$ cat config.mk
export PLATFORM = asap7
export DESIGN_NAME = rr_mux_n_to_1
export DESIGN_NICKNAME = d
export VERILOG_FILES = /design/src/rtl/rr_mux_n_to_1.sv
export SDC_FILE = /design/constraint.sdc
export NUM_CORES = 1
export LEC_CHECK = 0
export BUFFER_PORTS_ARGS = -buffer_cell BUFx2_ASAP7_75t_R
export CAP_MARGIN = 15
export CORE_UTILIZATION = 25
export CORNER = TC
export DETAILED_ROUTE_END_ITERATION = 12
export GPL_TIMING_DRIVEN = 0
export PLACE_DENSITY = 0.47
export SYNTH_ARGS = -nofsm -noshare
export SYNTH_HDL_FRONTEND = slang
export SYNTH_SLANG_ARGS = --single-unit
$ cat constraint.sdc
# times in ps, capacitances in fF
create_clock -name clk -period 520 [get_ports clk]
set_input_delay 26 -clock clk [delete_from_list [all_inputs] [get_ports clk]]
set_output_delay 26 -clock clk [all_outputs]
set_load 3 [all_outputs]
$ cat src/rtl/rr_mux_n_to_1.sv
// N-to-1 registered round-robin stream multiplexer with valid/ready handshakes.
// Optional RR_MUX_FORCE_EN adds force_en/force_sel to restrict the grant.
module rr_mux_n_to_1 #(
   parameter int N = 4,
   parameter int W = 4
) (
   input  logic                   clk,
   input  logic                   rst_n,
   input  logic [N*W-1:0]         in_data,
   input  logic [N-1:0]           in_valid,
   output logic [N-1:0]           in_ready,
   output logic [W-1:0]           out_data,
   output logic [$clog2(N)-1:0]   out_chan,
   output logic                   out_valid,
`ifdef RR_MUX_FORCE_EN
   input  logic                   force_en,
   input  logic [$clog2(N)-1:0]   force_sel,
`endif
   input  logic                   out_ready
);

   localparam int SELW = $clog2(N);

   logic [SELW-1:0] r_ptr;
   logic [SELW-1:0] r_chan;
   logic [W-1:0]    r_data;
   logic            r_valid;

   logic [N-1:0]    w_elig;
   logic            w_found;
   logic [SELW-1:0] w_grant;
   logic [SELW-1:0] w_ptr_nxt;
   logic            w_load_ok;
   logic            w_xfer;

   // Gating with rst_n keeps in_ready low while reset is held.
   assign w_load_ok = rst_n & (~r_valid | out_ready);

`ifdef RR_MUX_FORCE_EN
   logic [N-1:0] w_force_mask;

   always_comb begin
      w_force_mask = '0;
      for (int k = 0; k < N; k++) begin
         w_force_mask[k] = (int'(force_sel) == k);
      end
   end

   assign w_elig = force_en ? (in_valid & w_force_mask) : in_valid;
`else
   assign w_elig = in_valid;
`endif

   // First eligible channel searching upward from r_ptr with wrap.
   always_comb begin
      int v_idx;
      w_found = 1'b0;
      w_grant = '0;
      v_idx   = 0;
      for (int i = 0; i < N; i++) begin
         v_idx = int'(r_ptr) + i;
         if (v_idx >= N) begin
            v_idx = v_idx - N;
         end
         if (!w_found && w_elig[SELW'(v_idx)]) begin
            w_found = 1'b1;
            w_grant = SELW'(v_idx);
         end
      end
   end

   assign w_xfer    = w_load_ok & w_found;
   assign w_ptr_nxt = (w_grant == SELW'(N - 1)) ? '0 : w_grant + SELW'(1);

   always_comb begin
      in_ready = '0;
      if (w_xfer) begin
         in_ready[w_grant] = 1'b1;
      end
   end

   always_ff @(posedge clk or negedge rst_n) begin
      if (!rst_n) begin
         r_ptr   <= '0;
         r_chan  <= '0;
         r_data  <= '0;
         r_valid <= 1'b0;
      end else if (w_load_ok) begin
         if (w_found) begin
            r_data  <= in_data[int'(w_grant) * W +: W];
            r_chan  <= w_grant;
            r_valid <= 1'b1;
            r_ptr   <= w_ptr_nxt;
         end else begin
            r_valid <= 1'b0;
         end
      end
   end

   assign out_data  = r_data;
   assign out_chan  = r_chan;
   assign out_valid = r_valid;

endmodule
==> flow_summary.yaml, run 1 <==
finish:
  layout.nets: 157
  layout_commonest_cell: "BUFx2"
  layout_common_cells: "40 x BUFx2, 15 x OA211x2, 12 x INVx1"
  antenna_cells: 0
  area_delta_synth_final_pct: 41.89
  final_layout_size_suffix_gt1_share_pct: 48.87
  final_cell_area_um2: 15.56
  fillers: 238
clocking:
  cts_tree: "done"
  cts_sinks: 9
  clockBufferDepth: 2
  clkTransAtPathRegs_ps: 17
  cts.htree.levels: 1
  cts_setup_buffers: 0
  worst_skew_pair.late_latency_ps: 38
  cts-root-buf: "BUFx2"
  cts_made_buffers: 3
power:
  leakagePower_nw: 10.70
  powerDensity_nw_per_um2: 8648
  ir_drop_mv: 1.238
synthesis:
  netlist.area_leader.share_pct: 31.12
  synth_seq_cells: 9
  synth_comb_area_leader: "compound AO/OA/AOI/OAI gates"
  synth_compound_area_share_pct: 42.42
  netlist_instances: 86
  yosys.area.top_type: "DFFASRHQNx1"
  ys_warn_count: 1
  synth_seq_area_share_pct: 31.12
  yosys.area_share.simple_pct: 17.02
  synth_xor_area_share_pct: 1.463
  synth_fa_ha_area_share_pct: 0
  syn_area_per_cell_um2: 0.1275
  synthTopCellsByArea: "DFFASRHQNx1 31%, OA211x2 16%, AO21x1 8.8%"
  netlist_area_um2: 10.96
  synth.distinct_cells: 25
grt:
  grtUsageTotal_pct: 4.613
  grt_pass1_wl_um: 440
  first_global_vias: 982
  grt_max_degree: 13
  grt_overflow: 0
timing:
  drv_slew: 0
  max_freq_ghz: 2.975
  max-slew-margin-rel_pct: 78.93
  final.min_clock_period_ps: 336.1
  setup_violations: 0
  fin_skew_ps: 1.646
  hold_viol: 0
  finalSetupTns_ps: 0
  rsz0062_at_grt: "no"
  period_share_pct: 64.64
  tightest_slew_ps: 67.43
floorplanning:
  initial_core_util_pct: 25.68
  io_pins: 34
  fp.coreArea_um2: 42.69
  die_area_um2: 74.34
  rows: 24
  die_h_um: 8.622
  die_w_um: 8.622
setup_path:
  slowest_delay_ps: 79
  startpoint_type: "flop"
  critPathMaxFanout: 9
  path_buf_inv: 4
  cp_cell_sequence: "INVx1 -> AOI221x1 -> OA21x2 -> BUFx2 -> OR3x1 -> INVx1 -> BUFx2"
  required_ps: 494
  crit_start: "r_ptr[1]$_DFFE_PN0P_"
  endpoint_kind: "output port"
  path_class: "reg2out"
  rr_startpoint: "r_ptr[1]$_DFFE_PN0P_"
  arrival_ps: 310
  critical_path.slowest_cell: "DFFASRHQNx1"
  cp_top_family: "buffers and inverters"
route:
  wl_um: 265
  postRouteAntennaNets: 0
  routedLengthm2_um: 111
  drc: 0
  wl_per_cell_um: 1.464
  drtPass1Iterations: 3
  m3_length_um: 116
  drt_iter0_drc: 20
  m4_length_um: 18
  via_per_inst: 5.597
  vias: 1013
worst_hold_path:
  holdCritPathClass: "in2reg"
  min_from: "out_ready"
run:
  maxCapViolCount: 0
placement:
  port_buffers: 33
  gp_congestion: 0.4751
  placed_area_um2: 15.12
  dp_hpwl_um: 220.7
status:
  outcome: "complete, no violations"
[metal layers]
layer	GRT usage [%]	vias to the layer above	share of wire, %
M1	-	409	-
M2	10.26	539	42
M5	3.193	0	7.2
M6	0	0	0
M3	8.138	46	44
M7	0	-	0
M4	1.143	19	6.8
[synthesized netlist by cell type]
library cell,count
NOR2x1,1
OA21x2,4
OR3x1,3
OR2x6,1
XNOR2x2,1
AND3x1,5
AO22x1,1
AND2x2,1
AND2x4,1
AOI221x1,2
OR4x1,3
AO32x1,1
OAI21x1,2
DFFASRHQNx1,9
BUFx6f,1
INVx1,12
TIEHIx1,1
AO21x1,11
NAND2x1,3
AO221x1,2
AND4x1,1
AOI21x1,3
BUFx3,1
BUFx2,1
OA211x2,15
[path summary, 6_finish.rpt]
check | endpoint | slack, ps | cells after the start
worst max-delay path | in_ready[0] | 184 | 7
worst min-delay path | out_valid$_DFFE_PN0P_ | 15 | 3
worst max register to register | r_ptr[1]$_DFFE_PN0P_ | 245 | 6
worst min register to register | out_chan[1]$_DFFE_PN0P_ | 57 | 1
max in group asynchronous | out_chan[0]$_DFFE_PN0P_ | 485 | 3
min in group asynchronous | out_data[2]$_DFFE_PN0P_ | 16 | 3
[cell families (layout without fill, tap and decap cells)]
family | count (synthesis) | in the layout
AO/OA/AOI/OAI | 41 | 41
AND/OR/NAND/NOR | 19 | 19
buffers and inverters | 15 | 54
flip-flops | 9 | 9
other | 1 | 9
XOR/XNOR | 1 | 1
[worst reg2reg max path: stages, from the launching register on]
cell and delay, ps:
DFFASRHQNx1 79, INVx1 34, AOI221x1 34, OA21x2 32, BUFx2 29, XNOR2x2 33
OA21x2 20
[stage by stage]
stage | hold slack, ps | std cells | total power, mW | utilization, % | worst slack [ps]
floorplan | 4.837 | 94 | 0.1022 | - | 257.3
global placement | 31.39 | 175 | 0.1209 | 35.42 | 223.7
detailed placement | 31.03 | 175 | 0.1211 | 35.42 | 225.1
CTS | 0.5180 | 180 | 0.1359 | 36.27 | 179.2
global route | 14.45 | 181 | 0.1414 | 36.44 | 163.2
finish | 15.06 | 181 | 0.1345 | 36.44 | 183.9
[registers in the layout (all words and copies together) (netlist names)]
signal	count
out_valid	1
out_data	4
r_ptr	2
out_chan	2
[report_power, final]
part	internal (mW)	switching [mW]	total [mW]	leakage, nW
Sequential	0.0323	0.00449	0.0368	1.64
Clock	0.00777	0.00704	0.0148	0.273
Combinational	0.0407	0.0423	0.0830	8.79
[timing repair]
item | in CTS | in global routing
hold buffers | 1 | 1
endpoints found under the hold margin | 9 | 1
resized for setup | 0 | 0
[layout make-up]
| class | instances | area, um2 | area share (%) |
|---|---|---|---|
| plain buffers | 3 | 0.3062 | 1.968 |
| clock buffers | 4 | 0.2916 | 1.874 |
| inverters | 12 | 0.5249 | 3.374 |
| multi-input cells | 61 | 6.678 | 42.92 |
| flip-flops and latches | 9 | 3.412 | 21.93 |
| well taps | 48 | 1.400 | 8.997 |
| tie cells | 9 | 0.3937 | 2.530 |
| repair buffers | 35 | 2.552 | 16.40 |
Power figures use the tool's default switching activity.
==> run 2, diff against run 1 <==
--- a/config.mk
+++ b/config.mk
@@ -11,7 +11,7 @@
 export CORNER = TC
 export DETAILED_ROUTE_END_ITERATION = 12
 export GPL_TIMING_DRIVEN = 0
-export PLACE_DENSITY = 0.47
+export PLACE_DENSITY = 0.48
 export SYNTH_ARGS = -nofsm -noshare
 export SYNTH_HDL_FRONTEND = slang
 export SYNTH_SLANG_ARGS = --single-unit
==> constraint.sdc (replaced) <==
# times in ps, capacitances in fF
create_clock -name clk -period 270 [get_ports clk]
set_input_delay 13.5 -clock clk [delete_from_list [all_inputs] [get_ports clk]]
set_output_delay 13.5 -clock clk [all_outputs]
set_load 3 [all_outputs]
==> flow_summary.yaml, run 2 (synthesis gave the netlist of run 1 again) <==
timing:
  drv_slew: 0
  final.min_clock_period_ps: 284.8
  hold_viol: 0
  max_freq_ghz: 3.511
  max-slew-margin-rel_pct: 80.68
  hold_slack_ps: 2.710
  fin_ws_ps: -14.82
  setup_violations: 6
  period_share_pct: 105.5
  rsz0062_at_grt: "yes"
  tightest_slew_ps: 61.81
  fin_skew_ps: 2.122
placement:
  port_buffers: 33
  placed_area_um2: 15.12
  dp_hpwl_um: 225.4
  post-place-ws_ps: -13.46
  dp.cells: 175
  gp_congestion: 0.4761
route:
  drtPass1Iterations: 2
  postRouteAntennaNets: 0
  drt_iter0_drc: 17
  drc: 0
  via_per_inst: 5.778
  wl_per_cell_um: 1.524
  wl_um: 282
  vias: 1069
power:
  leakagePower_nw: 11.45
  ir_drop_mv: 2.139
  finalPower_mw: 0.2733
  powerDensity_nw_per_um2: 17070
grt:
  grtUsageTotal_pct: 4.708
  first_global_vias: 1031
  grt_max_degree: 10
  grt_overflow: 0
  grt_pass1_wl_um: 455
worst_hold_path:
  min_to: "out_valid$_DFFE_PN0P_"
  min_from: "out_ready"
  holdCritPathClass: "in2reg"
  holdPathStages: 3
floorplanning:
  io_pins: 34
  initial_core_util_pct: 25.68
  die_h_um: 8.622
  rows: 24
  fp.coreArea_um2: 42.69
  die_area_um2: 74.34
  die_w_um: 8.622
clocking:
  cts-root-buf: "BUFx2"
  clockBufferDepth: 2
  cts_tree: "done"
  cts.htree.levels: 1
  worst_skew_pair.late_latency_ps: 38
  cts_sinks: 9
  cts_made_buffers: 3
  clkTransAtPathRegs_ps: 18
setup_path:
  arrival_ps: 271
  cp_top_family: "flip-flops"
  endpoint_kind: "output port"
  critPathMaxFanout: 6
  r2r_slack_ps: -0.9
  rr_startpoint: "r_ptr[1]$_DFFE_PN0P_"
  required_ps: 257
  timing.rr.end: "out_data[1]$_DFFE_PN0P_"
  slowest_delay_ps: 67
  cp_cell_sequence: "BUFx3 -> AND3x1 -> AO221x1 -> AOI21x1 -> AND3x1 -> BUFx3"
  path_class: "reg2out"
  startpoint_type: "flop"
  rr_worst_depth: 7
  path_buf_inv: 2
  critical_path.slowest_cell: "DFFASRHQNx1"
finish:
  largest_reg_flops: 4
  final_cell_area_um2: 16.01
  layout_commonest_cell: "BUFx2"
  final_layout_size_suffix_gt1_share_pct: 51.82
  fin_cells: 185
  layout_common_cells: "35 x BUFx2, 15 x OA211x2, 11 x INVx1, 11 x AO21x1, 10 x BUFx3"
  area_delta_synth_final_pct: 46.01
  antenna_cells: 0
  layout.nets: 161
run:
  maxCapViolCount: 0
status:
  outcome: "finished, violations left"
  violations: "setup timing"
==> run 2: cell types whose count changed in the layout (fill, tap and decap cells not counted) <==
cell	before	now
AO221x1	2	1
AO221x2	0	1
BUFx2	40	35
BUFx3	1	10
INVx1	12	11
INVx2	0	1
==> run 2: through the flow <==
stage	TNS, ps	utilization [%]
6_report	-42.84	37.50
5_1_grt	-102.3	37.50
4_1_cts	-47.67	37.26
3_5_place_dp	-30.16	35.42
3_3_place_gp	-31.70	35.42
2_1_floorplan	0	-
==> run 2: worst max-delay path by stage <==
stage / from / to / slack, ps / cells past startpoint
floorplan: r_ptr[1]$_DFFE_PN0P_ / r_ptr[1]$_DFFE_PN0P_ / 13 / 6
global placement: r_ptr[1]$_DFFE_PN0P_ / in_ready[0] / -14 / 7
detailed placement: r_ptr[1]$_DFFE_PN0P_ / in_ready[0] / -13 / 7
CTS: r_ptr[1]$_DFFE_PN0P_ / in_ready[0] / -16 / 7
global route: r_ptr[1]$_DFFE_PN0P_ / in_ready[3] / -24 / 6
finish: r_ptr[1]$_DFFE_PN0P_ / in_ready[3] / -15 / 6
==> run 2: power breakdown <==
part / total [mW] / switching [mW] / internal, mW
Sequential: 0.0689 / 0.00671 / 0.0622
Combinational: 0.176 / 0.0872 / 0.0887
Clock: 0.0285 / 0.0135 / 0.0150
==> run 2: worst reg2reg max path, stage delays in order (launching register included) <==
cell and delay [ps]:
DFFASRHQNx1 65, BUFx3 28, AND3x1 25, AO221x1 25, AOI21x1 22, BUFx3 30, OR4x1 34, OA211x2 36
==> run 2: layer usage <==
| metal | vias to the layer above | routed length [um] | track usage, % |
|---|---|---|---|
| M1 | 417 | - | - |
| M2 | 571 | 111 | 10.30 |
| M3 | 63 | 124 | 8.599 |
| M4 | 18 | 26 | 1.252 |
| M5 | 0 | 19 | 2.965 |
| M6 | 0 | 0 | 0 |
| M7 | - | 0 | 0 |
==> run 2: what timing repair did <==
action                                  CTS  global route
endpoints found under the hold margin     9             0
gates resized for setup                   5             1
pin swaps                                 7             1
hold buffers                              2             0
setup buffers                             4             1
endpoints found under the setup margin    9             8
gates cloned                              0             0
==> run 2: cell type report <==
class,count,area [um2]
inverter,12,0.5395
multi-input combinational,61,6.692
sequential,9,3.412
fill,249,26.68
tap,48,1.400
timing repair buffer,40,3.047
tie,9,0.3937
clock buffer,4,0.2916
buffer,2,0.2333
==> run 3, diff against run 2 <==
--- a/config.mk
+++ b/config.mk
@@ -11,7 +11,7 @@
 export CORNER = TC
 export DETAILED_ROUTE_END_ITERATION = 12
 export GPL_TIMING_DRIVEN = 0
-export PLACE_DENSITY = 0.48
+export PLACE_DENSITY = 0.6
 export SYNTH_ARGS = -nofsm -noshare
 export SYNTH_HDL_FRONTEND = slang
 export SYNTH_SLANG_ARGS = --single-unit
==> flow_summary.yaml, run 3 (synthesis gave the netlist of run 1 again) <==
status:
  outcome: "finished, violations left"
  violations: "setup timing"
run:
  maxCapViolCount: 0
power:
  p_seq_share_pct: 24.8
  ir_drop_mv: 2.206
  finalPower_mw: 0.2772
  net-switching-power_mw: 0.1078
  power.internal_mw: 0.1693
  powerDensity_nw_per_um2: 17130
  swShare_pct: 38.90
  leakagePower_nw: 11.73
  p_comb_share_pct: 65.1
  clockPowerShare_pct: 10.1
grt:
  grt_pass1_wl_um: 449
  grt_max_degree: 10
  first_global_vias: 999
  grtUsageTotal_pct: 4.671
  grt_overflow: 0
route:
  top_layer: "M5"
  m3_length_um: 124
  postRouteAntennaNets: 0
  wl_per_cell_um: 1.439
  m4_length_um: 34
  via_per_inst: 5.540
  wl_um: 269
  drc: 0
  routedLengthm2_um: 97
  vias: 1036
  drt_iter0_drc: 8
  drtPass1Iterations: 3
worst_hold_path:
  holdCritPathClass: "in2reg"
setup_path:
  startpoint_type: "flop"
  critical_path.slowest_cell: "DFFASRHQNx1"
  r2r_slack_ps: 2
  cp_top_family: "flip-flops"
  required_ps: 257
  cp.depth: 6
  crit_start: "r_ptr[1]$_DFFE_PN0P_"
  slowest_delay_ps: 67
  path_class: "reg2out"
  endpoint_kind: "output port"
  rr_startpoint: "r_ptr[1]$_DFFE_PN0P_"
  path_buf_inv: 2
  timing.rr.end: "out_data[1]$_DFFE_PN0P_"
  endpoint: "in_ready[2]"
  critPathMaxFanout: 5
  cp_cell_sequence: "BUFx3 -> AND3x1 -> AO221x1 -> AOI21x1 -> AND3x1 -> BUFx3"
  arrival_ps: 267
  rr_worst_depth: 6
finish:
  layout_common_cells: "35 x BUFx2, 15 x OA211x2, 12 x BUFx3"
  area_delta_synth_final_pct: 47.61
  antenna_cells: 0
  utilization_pct: 37.91
  regArea_um2: 3.412
  final_cell_area_um2: 16.18
  largest_reg_flops: 4
  layout.nets: 163
  fillers: 230
  multi_input_area_um2: 6.692
  layout_commonest_cell: "BUFx2"
  final_layout_size_suffix_gt1_share_pct: 52.52
placement:
  port_buffers: 33
  dp_hpwl_um: 217.5
  placed_area_um2: 15.12
  gp_congestion: 0.4872
timing:
  fin_ws_ps: -10.85
  max-slew-margin-rel_pct: 81.37
  max_freq_ghz: 3.561
  rsz0062_at_grt: "yes"
  fin_skew_ps: 2.595
  hold_viol: 0
  period_share_pct: 104.0
  setup_violations: 3
  drv_slew: 0
  tightest_slew_ps: 59.63
  final.min_clock_period_ps: 280.9
floorplanning:
  rows: 24
  fp.coreArea_um2: 42.69
  die_area_um2: 74.34
  initial_core_util_pct: 25.68
  io_pins: 34
  die_w_um: 8.622
  die_h_um: 8.622
clocking:
  cts.htree.levels: 1
  cts_sinks: 9
  clkTransAtPathRegs_ps: 17
  worst_skew_pair.late_latency_ps: 38
  cts_tree: "done"
  cts-root-buf: "BUFx2"
  clockBufferDepth: 2
  cts_made_buffers: 3
-- run 3: cell count changes in the layout (fill, tap and decap cells not counted), sizes merged --
| cell | before | now |
|---|---|---|
| BUF | 46 | 48 |
-- run 3: through the flow --
stage / instances / hold slack, ps / TNS [ps] / setup WS, ps
after global placement: 175 / 17.94 / -15.11 / -10.14
after floorplan: 94 / -7.663 / 0 / 13.21
final: 187 / 2.747 / -29.34 / -10.85
after detailed placement: 175 / 17.94 / -17.09 / -10.26
after CTS: 187 / 2.120 / -28.51 / -9.843
after global routing: 187 / 2.586 / -75.38 / -20.50
-- run 3: cell type report --
class / instances / area share, %
flip-flops and latches: 9 / 21.08
clock buffers: 4 / 1.802
repair buffers: 42 / 19.91
plain buffers: 2 / 1.441
multi-input cells: 61 / 41.35
well taps: 48 / 8.649
inverters: 12 / 3.333
tie cells: 9 / 2.432
-- run 3: repair_timing --
item                       in CTS  in global routing
hold buffers                    2                  0
cloned                          0                  0
pin swaps                       3                  2
hold endpoints to repair        9                  0
setup buffers                   7                  0
setup endpoints to repair       9                  8
resized for setup               4                  2
-- run 3: worst register-to-register path: stages (launching register included) --
cell and delay, ps:
DFFASRHQNx1 65, BUFx3 28, OAI21x1 11, AO221x2 43
OA211x2 40, OR4x1 37, OA211x2 38
-- run 3: power groups by stage --
| stage | sequential (mW) | combinational, mW | clock [mW] |
|---|---|---|---|
| final | 0.0687 | 0.180 | 0.0280 |
| after global routing | 0.0697 | 0.190 | 0.0295 |
| after detailed placement | 0.0718 | 0.161 | 0 |
| after CTS | 0.0689 | 0.180 | 0.0283 |
| after floorplan | 0.0708 | 0.126 | 0 |
| after global placement | 0.0717 | 0.159 | 0 |
-- run 3: worst min-delay path by stage --
stage	cells after the start	slack [ps]	from	end
floorplan	0	-8	rst_n	out_chan[0]$_DFFE_PN0P_
global placement	1	18	rst_n	out_data[1]$_DFFE_PN0P_
detailed placement	1	18	rst_n	out_data[0]$_DFFE_PN0P_
CTS	3	2	out_ready	out_valid$_DFFE_PN0P_
global route	3	3	out_ready	out_valid$_DFFE_PN0P_
finish	3	3	out_ready	out_valid$_DFFE_PN0P_
-- run 3: metal layers --
metal  vias to the layer above  GRT usage [%]
M2                         529          9.766
M6                           0              0
M1                         421              -
M4                          15          2.123
M7                           -              0
M5                           0          2.052
M3                          71          8.893
